$ cat config.mk
export PLATFORM = asap7
export DESIGN_NAME = updown_counter_p
export DESIGN_NICKNAME = d
export VERILOG_FILES = /design/src/rtl/updown_counter_p.sv
export SDC_FILE = /design/constraint.sdc
export NUM_CORES = 1
export LEC_CHECK = 0
export BUFFER_PORTS_ARGS = -buffer_cell BUFx2_ASAP7_75t_R
export CAP_MARGIN = 40
export CORE_AREA = 0.5 0.5 4.6 4.8
export CORNER = BC
export CTS_BUF_LIST = BUFx8_ASAP7_75t_R BUFx16f_ASAP7_75t_R
export CTS_CLUSTER_SIZE = 40
export DETAILED_ROUTE_END_ITERATION = 16
export DIE_AREA = 0 0 5.1 5.3
export PLACE_DENSITY_LB_ADDON = 0.2
export SYNTH_ARGS = -nofsm -noshare
export SYNTH_HDL_FRONTEND = slang
export SYNTH_SLANG_ARGS = --single-unit
$ cat constraint.sdc
# times in ps, capacitances in fF
create_clock -name clk -period 215 [get_ports clk]
set_input_delay 53.75 -clock clk [delete_from_list [all_inputs] [get_ports clk]]
set_output_delay 53.75 -clock clk [all_outputs]
set_load 1 [all_outputs]
$ cat src/rtl/updown_counter_p.sv
// rtl/updown_counter_p.sv - parametrised up/down counter with modulus, wrap/saturate, load and prescaler
module updown_counter_p #(
    parameter int WIDTH    = 4,
    parameter int MAX_VAL  = (1 << WIDTH) - 1,
    parameter int PRESCALE = 1
) (
    input  logic             clk,
    input  logic             rstn,
    input  logic             en,
    input  logic             mode,
    input  logic             sat,
    input  logic             clr,
    input  logic             load,
    input  logic [WIDTH-1:0] load_val,
    output logic [WIDTH-1:0] out,
    output logic             tc,
    output logic             ovf
);

    // A one-bit prescaler is kept even for PRESCALE=1 so the logic stays uniform;
    // it simply never leaves zero in that case.
    localparam int PW = (PRESCALE > 1) ? $clog2(PRESCALE) : 1;

    localparam logic [WIDTH-1:0] MAX      = WIDTH'(MAX_VAL);
    localparam logic [PW-1:0]    PRE_LAST = PW'(PRESCALE - 1);

    logic [PW-1:0]    pre_cnt;
    logic [WIDTH-1:0] load_clamped;
    logic             step;
    logic             at_boundary;
    logic [WIDTH-1:0] next_step_val;

    // Clamp loads so the count can never sit above the modulus.
    always_comb begin
        load_clamped = (load_val > MAX) ? MAX : load_val;
    end

    // Decide whether this edge steps and what the stepped value is.
    always_comb begin
        step          = en && (pre_cnt == PRE_LAST);
        at_boundary   = mode ? (out == '0) : (out == MAX);
        next_step_val = out;
        if (!mode) begin
            if (out == MAX) next_step_val = sat ? MAX : '0;
            else            next_step_val = out + 1'b1;
        end else begin
            if (out == '0)  next_step_val = sat ? '0 : MAX;
            else            next_step_val = out - 1'b1;
        end
    end

    // Count, prescaler and flags; priority is reset, clear, load, then step.
    always_ff @(posedge clk) begin
        if (!rstn) begin
            out     <= '0;
            pre_cnt <= '0;
            tc      <= 1'b0;
            ovf     <= 1'b0;
        end else if (clr) begin
            out     <= '0;
            pre_cnt <= '0;
            tc      <= 1'b0;
            ovf     <= 1'b0;
        end else if (load) begin
            out     <= load_clamped;
            pre_cnt <= '0;
            tc      <= 1'b0;
        end else begin
            tc <= 1'b0;
            if (step) begin
                pre_cnt <= '0;
                out     <= next_step_val;
                if (at_boundary) begin
                    tc  <= 1'b1;
                    ovf <= 1'b1;
                end
            end else if (en) begin
                pre_cnt <= pre_cnt + 1'b1;
            end
        end
    end

endmodule
==> results of run 1 <==
-- worst max-delay path by stage --
stage,start,endpoint,depth (start not counted)
2_1_floorplan,sat,out[3]$_SDFFE_PP0P_,4
3_3_place_gp,sat,out[3]$_SDFFE_PP0P_,5
3_5_place_dp,sat,out[3]$_SDFFE_PP0P_,5
4_1_cts,out[2]$_SDFFE_PP0P_,out[2],3
5_1_grt,out[2]$_SDFFE_PP0P_,out[2],3
6_report,out[2]$_SDFFE_PP0P_,out[2],3
-- through the flow --
stage	std cells	total power, uW	hold WS (ps)	setup WS (ps)	instance area (um2)
after detailed placement	115	88.9	36.7	32.1	9.81
after CTS	119	174	37.0	26.9	10.4
after floorplan	71	81.0	35.3	53.0	8.06
final	119	173	36.6	26.2	10.4
after global placement	115	88.7	36.2	33.7	9.81
after global routing	119	177	37.9	22.3	10.4
-- routing by layer --
| layer | global-route usage | vias to the layer above |
|---|---|---|
| M7 | 0 | - |
| M6 | 0 | 0 |
| M5 | 0.0233 | 0 |
| M4 | 0.0177 | 11 |
| M3 | 0.154 | 53 |
| M2 | 0.182 | 348 |
| M1 | - | 290 |
-- cells by family after synthesis --
group	Yosys count	synth area share
AO/OA/AOI/OAI	22	0.318
buffers and inverters	18	0.141
flip-flops	7	0.253
AND/OR/NAND/NOR	24	0.288
-- worst max-delay path, delay by kind of cell (launching register included) --
family | cells | cell delay, ps
buffers and inverters | 3 | 52
flip-flops | 1 | 51
-- report_power, final --
group | switching [uW] | internal (uW)
sequential | 2.65 | 51.7
clock | 21.2 | 63.9
combinational | 16.4 | 17.1
total | 40.3 | 133
-- cell type report --
type | count | area [um2] | area share
clock buffers | 3 | 0.525 | 0.0506
multi-input cells | 46 | 4.88 | 0.471
well taps | 30 | 0.875 | 0.0843
inverters | 13 | 0.583 | 0.0562
flip-flops and latches | 7 | 2.04 | 0.197
clock inverters | 1 | 0.0437 | 0.00421
repair buffers | 19 | 1.43 | 0.138
-- state kept, by name, indices dropped and copies added, names as in the netlist --
signal   count
out          4
ovf          1
pre_cnt      1
tc           1
-- placed cells by master (no fill, tap or decap), drive strengths merged --
| cell | n |
|---|---|
| BUF | 22 |
| INV | 14 |
| AO21 | 7 |
| DFFHQN | 7 |
| AND2 | 4 |
| NOR2 | 4 |
| AO32 | 4 |
| NAND2 | 4 |
| AND3 | 3 |
| OA211 | 3 |
| AOI21 | 2 |
| OAI21 | 2 |
| AO221 | 2 |
| OR5 | 2 |
| AND5 | 2 |
| OR4 | 2 |
| AO31 | 1 |
| AOI22 | 1 |
| OR2 | 1 |
| OR3 | 1 |
| NOR3 | 1 |
==> impl_results.md, run 1 <==
* CP peak stage delay at 51 ps
* Site Rows at 15
* Gr ovfl total at 0
* Max_slew headroom at 0.862
* H-tree Lvls at 1
* Most numerous cell in the Yosys netlist: INVx1
* Final period util at 0.878
* Via count at 702
* Element type at the critical path end: output port
* Max VDD drop at around 0.0063 V
* Max-slew violations at 0
* Area contributors post-synth: DFFHQNx1, AO21x1, INVx1
* Final #Nets at approximately 100
* Largest net degree at the start of global routing at 12
* Die Y at around 5.3 um
* Routability congestion estimate at 0.486
* DP HPWL at 115 um
* Worst Path Required at 161 ps
* Drt initial violations at 13
* WL/cell at 1.21 um
* FF-to-FF End: out[2]$_SDFFE_PP0P_
* Clk root buf: BUFx8
* Synth-to-Final Area Change at 28.7%
* Sink Count at 7
* Cell count after synthesis at 71
* Cts repair resizes at 0
* Final hold viol count at 0
* Crit start category: flip-flop
* Reg2reg start: out[1]$_SDFFE_PP0P_
* Final TNS setup at 0 ps
* Leakage Power at 0.00602 uW
* Fmax at 5300 MHz
* Seq/Total Area, Yosys at 0.253
* Final Skew at roughly 0.81 ps
* Pwr Density at 16700 mW/mm2
* Die area at 27.0 um2
* Setup Fix Bufs, Post-CTS at 0
* Worst-path clk slew at around 7.5 ps
* CORE AREA at around 16 um2
* Routed WL at 144 um
* Share of cells above drive strength 1 at 0.360
* Setup Viol. Count Final at 0
* Top routing layer in use: M5
* ANT cells at 0
* RSZ-0062 raised after global routing: false
* Share of the synthesized area in the top cell type at 0.253
* Largest area contributor in the netlist: DFFHQNx1
* Yosys reg bits at 7
* Worst skew pair latency at 31 ps
* Global-route wire length before repair at 257 um
* Slowest CP cell: DFFHQNx1
* Worst-path cell chain: BUFx3 -> INVx1 -> BUFx2
* Top cells by count, synth: INVx1, AO21x1, DFFHQNx1
* DR vias/cell at about 5.9
* Asr flop ratio synth at 0
* Clock buffer depth at 2
* Crit path max fanout at 7
* Final min period at 189 ps
* Post-synth top flop: DFFHQNx1
* Number of global-route vias before repair at 686
* # Max-Cap Violations at 0
* CP Class: flip-flop to output port
* Pre-Repair DR Iteration Count at 2
* Mapped cell area at 8.06 um2
* M2 Wirelength at 54 um
* Ys Warns at 1
* Fillcell total at 97
* Count of cell types in the netlist at 23
* Tightest Pin Transition at 44.2 ps
* Hold endpoint: ovf$_SDFFE_PP0P_
* Ports at 17
* Hold path start: ovf$_SDFFE_PP0P_
* CTS Buf Count at 3
* Hold path depth at 1
* R2r setup slk at 51 ps
* DRC violations left at 0
* Initial core utilization at 0.492
* Die X at 5.10 um
* Routed M3 length at 69 um
* Mapped Nets at 82
* DR WL M4 at 15 um
* Syn avg cell area at 0.114 um2
* CTS tree: done
* Port bufs at 16
* Critical Path AT at 135 ps
* FF-to-FF path depth at 5
* Hold_buf cts at 0
* DRT antenna net count at 0
* Worst min-delay path category: flip-flop to flip-flop
* Total GRT Usage at 0.0773
* Status: finished, final reports clean
* Layout Utilization at 0.633
Power figures use the tool's default switching activity.
==> run 2, diff against run 1 <==
Settings changed: BUFFER_PORTS_ARGS -buffer_cell BUFx2_ASAP7_75t_R to -buffer_cell BUFx4_ASAP7_75t_R.
==> impl_results.md, run 2 (synthesis results as in run 1) <==
* Status: finished, final reports clean
* Max VDD drop at 0.00387 V (-39%)
* Most common library cell in the layout ignoring fill and taps: BUFx4
* Multi-input gate area at 4.88 um2 (unchanged)
* Max reg flops at 4 (unchanged)
* Total GRT Usage at 0.0776 (+0.000273)
* CORE AREA at 16.4 um2 (unchanged)
* Final min period at 184 ps (-4.78 ps)
* Fillcell total at 107 (+10%)
* Number of global-route vias before repair at 682 (-0.58%)
* Slowest CP cell: DFFHQNx1
* Max_slew headroom at 0.787 (-0.0747)
* Ports at 17 (unchanged)
* Sink Count at 7 (unchanged)
* Hold path start: ovf$_SDFFE_PP0P_
* Via count at 723 (+3.0%)
* Routed M3 length at 77 um (+12%)
* Critical Path AT at 130 ps (-5 ps)
* Commonest non-fill, non-tap cells in the layout: BUFx4, INVx1, AO21x1, DFFHQNx1
* Final period util at 0.856 (-0.0222)
* Fmax at 5430 MHz (+2.6%)
* CTS Buf Count at 3 (unchanged)
* Pre-CTS WS at 29.8 ps (-2.22 ps)
* Drt initial violations at 3 (-10)
* Leakage Power at 0.00642 uW (+6.6%)
* Setup Viol. Count Final at 0 (unchanged)
* Final TNS setup at 0 ps (unchanged)
* Max-slew violations at 0 (unchanged)
* WL/cell at 1.32 um (+9.3%)
* Pwr Density at 16400 mW/mm2 (-1.3%)
* Global-route wire length before repair at 256 um (-0.39%)
* CP Class: flip-flop to output port
* DRC violations left at 0 (unchanged)
* Gr ovfl total at 0 (unchanged)
* Largest net degree at the start of global routing at 12 (unchanged)
* Die Y at 5.30 um (unchanged)
* Worst min-delay path category: flip-flop to flip-flop
* Pre-Repair DR Iteration Count at 2 (unchanged)
* Crit start category: flip-flop
* Fin worst setup slack at 30.9 ps (+4.78 ps)
* Cts repair resizes at 0 (unchanged)
* Seq. cell area at 2.04 um2 (unchanged)
* Hold_buf cts at 0 (unchanged)
* WHS at 37.4 ps (+0.844 ps)
* Site Rows at 15 (unchanged)
* Share of cells above drive strength 1 at 0.352 (-0.00728)
* Element type at the critical path end: output port
* Worst-path clk slew at 8 ps (about the same)
* Worst Path Required at 161 ps (about the same)
* Worst-path cell chain: INVx1 -> BUFx4
* DP HPWL at 118 um (+2.3%)
* Final hold viol count at 0 (unchanged)
* Clk root buf: BUFx8
* Routed WL at 156 um (+8.3%)
* Largest Register: out
* Layout Utilization at 0.656 (+0.0231)
* Reg2reg start: out[1]$_SDFFE_PP0P_
* Die X at 5.10 um (unchanged)
* Synth-to-Final Area Change at 33.4%
* Die area at 27.0 um2 (unchanged)
* ANT cells at 0 (unchanged)
* DR vias/cell at 6.13 (+3.9%)
* Setup Fix Bufs, Post-CTS at 0 (unchanged)
* RSZ-0062 raised after global routing: false
* H-tree Lvls at 1 (unchanged)
* Crit path from: out[2]$_SDFFE_PP0P_
* Worst skew pair latency at 31 ps (about the same)
* Crit path buffers/inverters at 2 (-1)
* Final #Nets at 100 (-0.99%)
* Top routing layer in use: M5
* Port bufs at 16 (unchanged)
* M2 Wirelength at 60 um (+11%)
* DR WL M4 at 10 um (-33%)
* Tightest Pin Transition at 68.1 ps (+23.9 ps)
* Crit path max fanout at 10 (+3)
* Clock buffer depth at 2 (unchanged)
* DRT antenna net count at 0 (unchanged)
* # Max-Cap Violations at 0 (unchanged)
* Routability congestion estimate at 0.482 (-0.76%)
* Final Skew at 0.506 ps (-0.305 ps)
* CTS tree: done
* CP peak stage delay at 58 ps (+6 ps)
* Initial core utilization at 0.492 (unchanged)
* Critical path's top delay family: flip-flops
run 2: cell types whose count changed in the layout (fill, tap and decap cells not counted), sizes merged:
cell  change
BUF       -1
run 2: layout make-up:
class / count / area share
flip-flops and latches: 7 / 0.190
repair buffers: 18 / 0.168
clock inverters: 1 / 0.00407
inverters: 13 / 0.0542
clock buffers: 3 / 0.0488
multi-input cells: 46 / 0.454
well taps: 30 / 0.0813
run 2: per-layer routing:
layer / GRT usage / vias up
M1: - / 288
M6: 0 / 0
M4: 0.0142 / 15
M2: 0.193 / 374
M7: 0 / -
M3: 0.142 / 46
M5: 0.0333 / 0
run 2: path summary, 6_finish.rpt:
kind              depth (start not counted)             endpoint  slack, ps
setup / recovery                          2               out[2]         31
hold / removal                            1     ovf$_SDFFE_PP0P_         37
setup reg to reg                          4  out[3]$_SDFFE_PP0P_         40
hold reg to reg                           1     ovf$_SDFFE_PP0P_         37
run 2: stage by stage:
step | power, uW | instance area [um2] | cells
after global placement | 91.7 | 10.2 | 114
after detailed placement | 92.0 | 10.2 | 114
after CTS | 176 | 10.8 | 118
after global routing | 180 | 10.8 | 118
final | 177 | 10.8 | 118
after floorplan | 81.0 | 8.06 | 71
run 2: power breakdown:
| group | internal (uW) | switching, uW | total [uW] |
|---|---|---|---|
| combinational | 20.2 | 15.8 | 36.0 |
| sequential | 51.7 | 3.39 | 55.1 |
| clock | 63.9 | 21.9 | 85.7 |
==> run 3, diff against run 2 <==
Settings changed: CORE_AREA 0.5 0.5 4.6 4.8 to 1 1 5.1 5.3, DIE_AREA 0 0 5.1 5.3 to 0 0 6.1 6.3, REMOVE_ABC_BUFFERS set to 1.
==> impl_results.md, run 3 (synthesis results as in run 1) <==
* Leakage Power at 0.00642 uW (unchanged)
* Worst min-delay path category: flip-flop to flip-flop
* Cts repair resizes at 0 (unchanged)
* Setup Fix Bufs, Post-CTS at 0 (unchanged)
* Crit start category: flip-flop
* Switching power at 40.0 uW (-2.5%)
* Element type at the critical path end: output port
* Reg2reg start: out[1]$_SDFFE_PP0P_
* Routed M3 length at 77 um (unchanged)
* Largest Register: out
* Die X at 6.10 um (+20%)
* Sw frac at 0.228 (-0.00453)
* Synth-to-Final Area Change at 33.4% (unchanged)
* H-tree Lvls at 1 (unchanged)
* Critical Path AT at 143 ps (+13 ps)
* Final period util at 0.916 (+0.0603)
* CTS tree: done
* RSZ-0062 raised after global routing: false
* Ports at 17 (unchanged)
* Routed WL at 164 um (+5.1%)
* Number of global-route vias before repair at 670 (-1.8%)
* Clk root buf: BUFx8
* Total GRT Usage at 0.0588 (-0.0188)
* Power share of the combinational group at 0.205 (about the same)
* Final min period at 197 ps (+13.0 ps)
* Drt initial violations at 15 (+12)
* DP HPWL at 126 um (+7.0%)
* Final Skew at 0.555 ps (+0.0486 ps)
* Hold path start: ovf$_SDFFE_PP0P_
* Worst skew pair latency at 31 ps (about the same)
* ANT cells at 0 (unchanged)
* M2 Wirelength at 59 um (-1.7%)
* Fin worst setup slack at 18.0 ps (-13.0 ps)
* Sink Count at 7 (unchanged)
* DRC violations left at 0 (unchanged)
* Via count at 734 (+1.5%)
* Pwr Density at 16300 mW/mm2 (-0.61%)
* Share of cells above drive strength 1 at 0.352 (unchanged)
* Site Rows at 15 (unchanged)
* Fmax at 5080 MHz (-6.6%)
* Crit path max fanout at 9 (-1)
* Max VDD drop at 0.00404 V (+4.3%)
* Die area at 38.4 um2 (+42%)
* CTS Buf Count at 3 (unchanged)
* Max-slew violations at 0 (unchanged)
* Worst-path clk slew at 7 ps (about the same)
* Initial core utilization at 0.492 (unchanged)
* Gr ovfl total at 0 (unchanged)
* Setup Viol. Count Final at 0 (unchanged)
* Final TNS setup at 0 ps (unchanged)
* Global-route wire length before repair at 281 um (+9.8%)
* DR WL M4 at 19 um (+90%)
* Pre-CTS WS at 30.7 ps (+0.838 ps)
* DRT antenna net count at 0 (unchanged)
* Clock buffer depth at 2 (unchanged)
* Most common library cell in the layout ignoring fill and taps: BUFx4
* Tightest Pin Transition at 64.7 ps (-3.37 ps)
* Worst Path Required at 161 ps (about the same)
* Commonest non-fill, non-tap cells in the layout: BUFx4, INVx1, AO21x1, DFFHQNx1
* CP Class: flip-flop to output port
* CORE AREA at 16.4 um2 (unchanged)
* Final #Nets at 100 (unchanged)
* Max_slew headroom at 0.798 (+0.0105)
* Port bufs at 16 (unchanged)
* Final hold viol count at 0 (unchanged)
* Die Y at 6.30 um (+19%)
* Hold_buf cts at 0 (unchanged)
* Crit path from: out[2]$_SDFFE_PP0P_
* Status: finished, final reports clean
* Largest net degree at the start of global routing at 12 (unchanged)
* Sequential share of power at 0.314 (+0.002)
* Pre-Repair DR Iteration Count at 2 (unchanged)
* WL/cell at 1.39 um (+5.1%)
* DR vias/cell at 6.22 (+1.5%)
* Routability congestion estimate at 0.490 (+1.6%)
* # Max-Cap Violations at 0 (unchanged)
* P_int at 136 uW (about the same)
* Clock Power Share at 0.482 (-0.003)
* Max reg flops at 4 (unchanged)
run 3: cell counts in the layout (fill, tap and decap cells not counted):
No cell type changed its count.
run 3: path summary, 6_finish.rpt:
kind                                            end  slack (ps)  cells after the start
worst min-delay path               ovf$_SDFFE_PP0P_          37                      1
worst max register to register  out[3]$_SDFFE_PP0P_          42                      4
worst min register to register     ovf$_SDFFE_PP0P_          37                      1
worst max-delay path                         out[2]          18                      3
run 3: metrics by stage:
step | area [um2] | hold slack, ps | cells | total power (uW) | util
4_1_cts | 10.8 | 37.1 | 118 | 176 | 0.656
3_3_place_gp | 10.2 | 36.4 | 114 | 91.8 | 0.621
2_1_floorplan | 7.51 | 35.3 | 66 | 77.1 | -
5_1_grt | 10.8 | 38.7 | 118 | 181 | 0.656
3_5_place_dp | 10.2 | 36.7 | 114 | 91.9 | 0.621
6_report | 10.8 | 37.1 | 118 | 176 | 0.656
run 3: power groups by stage:
| stage | logic (uW) | registers (uW) | clock network [uW] |
|---|---|---|---|
| 6_report | 36.0 | 55.1 | 84.7 |
| 4_1_cts | 35.9 | 55.1 | 85.4 |
| 5_1_grt | 37.5 | 55.3 | 88.5 |
| 2_1_floorplan | 20.6 | 56.6 | 0 |
| 3_3_place_gp | 35.7 | 56.1 | 0 |
| 3_5_place_dp | 35.8 | 56.1 | 0 |
run 3: routing by layer:
layer | track usage | up-vias | share of wire
M1 | - | 288 | -
M2 | 0.125 | 381 | 0.36
M3 | 0.101 | 52 | 0.47
M4 | 0.0310 | 13 | 0.12
M5 | 0.0359 | 0 | 0.049
M6 | 0 | 0 | 0
M7 | 0 | - | 0
run 3: final cells by class:
class | instances | area, um2
fill | 106 | 5.64
clock inverter | 1 | 0.0437
sequential | 7 | 2.04
timing repair buffer | 18 | 1.81
tap | 30 | 0.875
inverter | 13 | 0.583
clock buffer | 3 | 0.525
multi-input combinational | 46 | 4.88
run 3: worst max-delay path, cell delays in order, from the launching register on:
cell	delay, ps
DFFHQNx1	56
BUFx3	25
INVx1	11
BUFx4	20
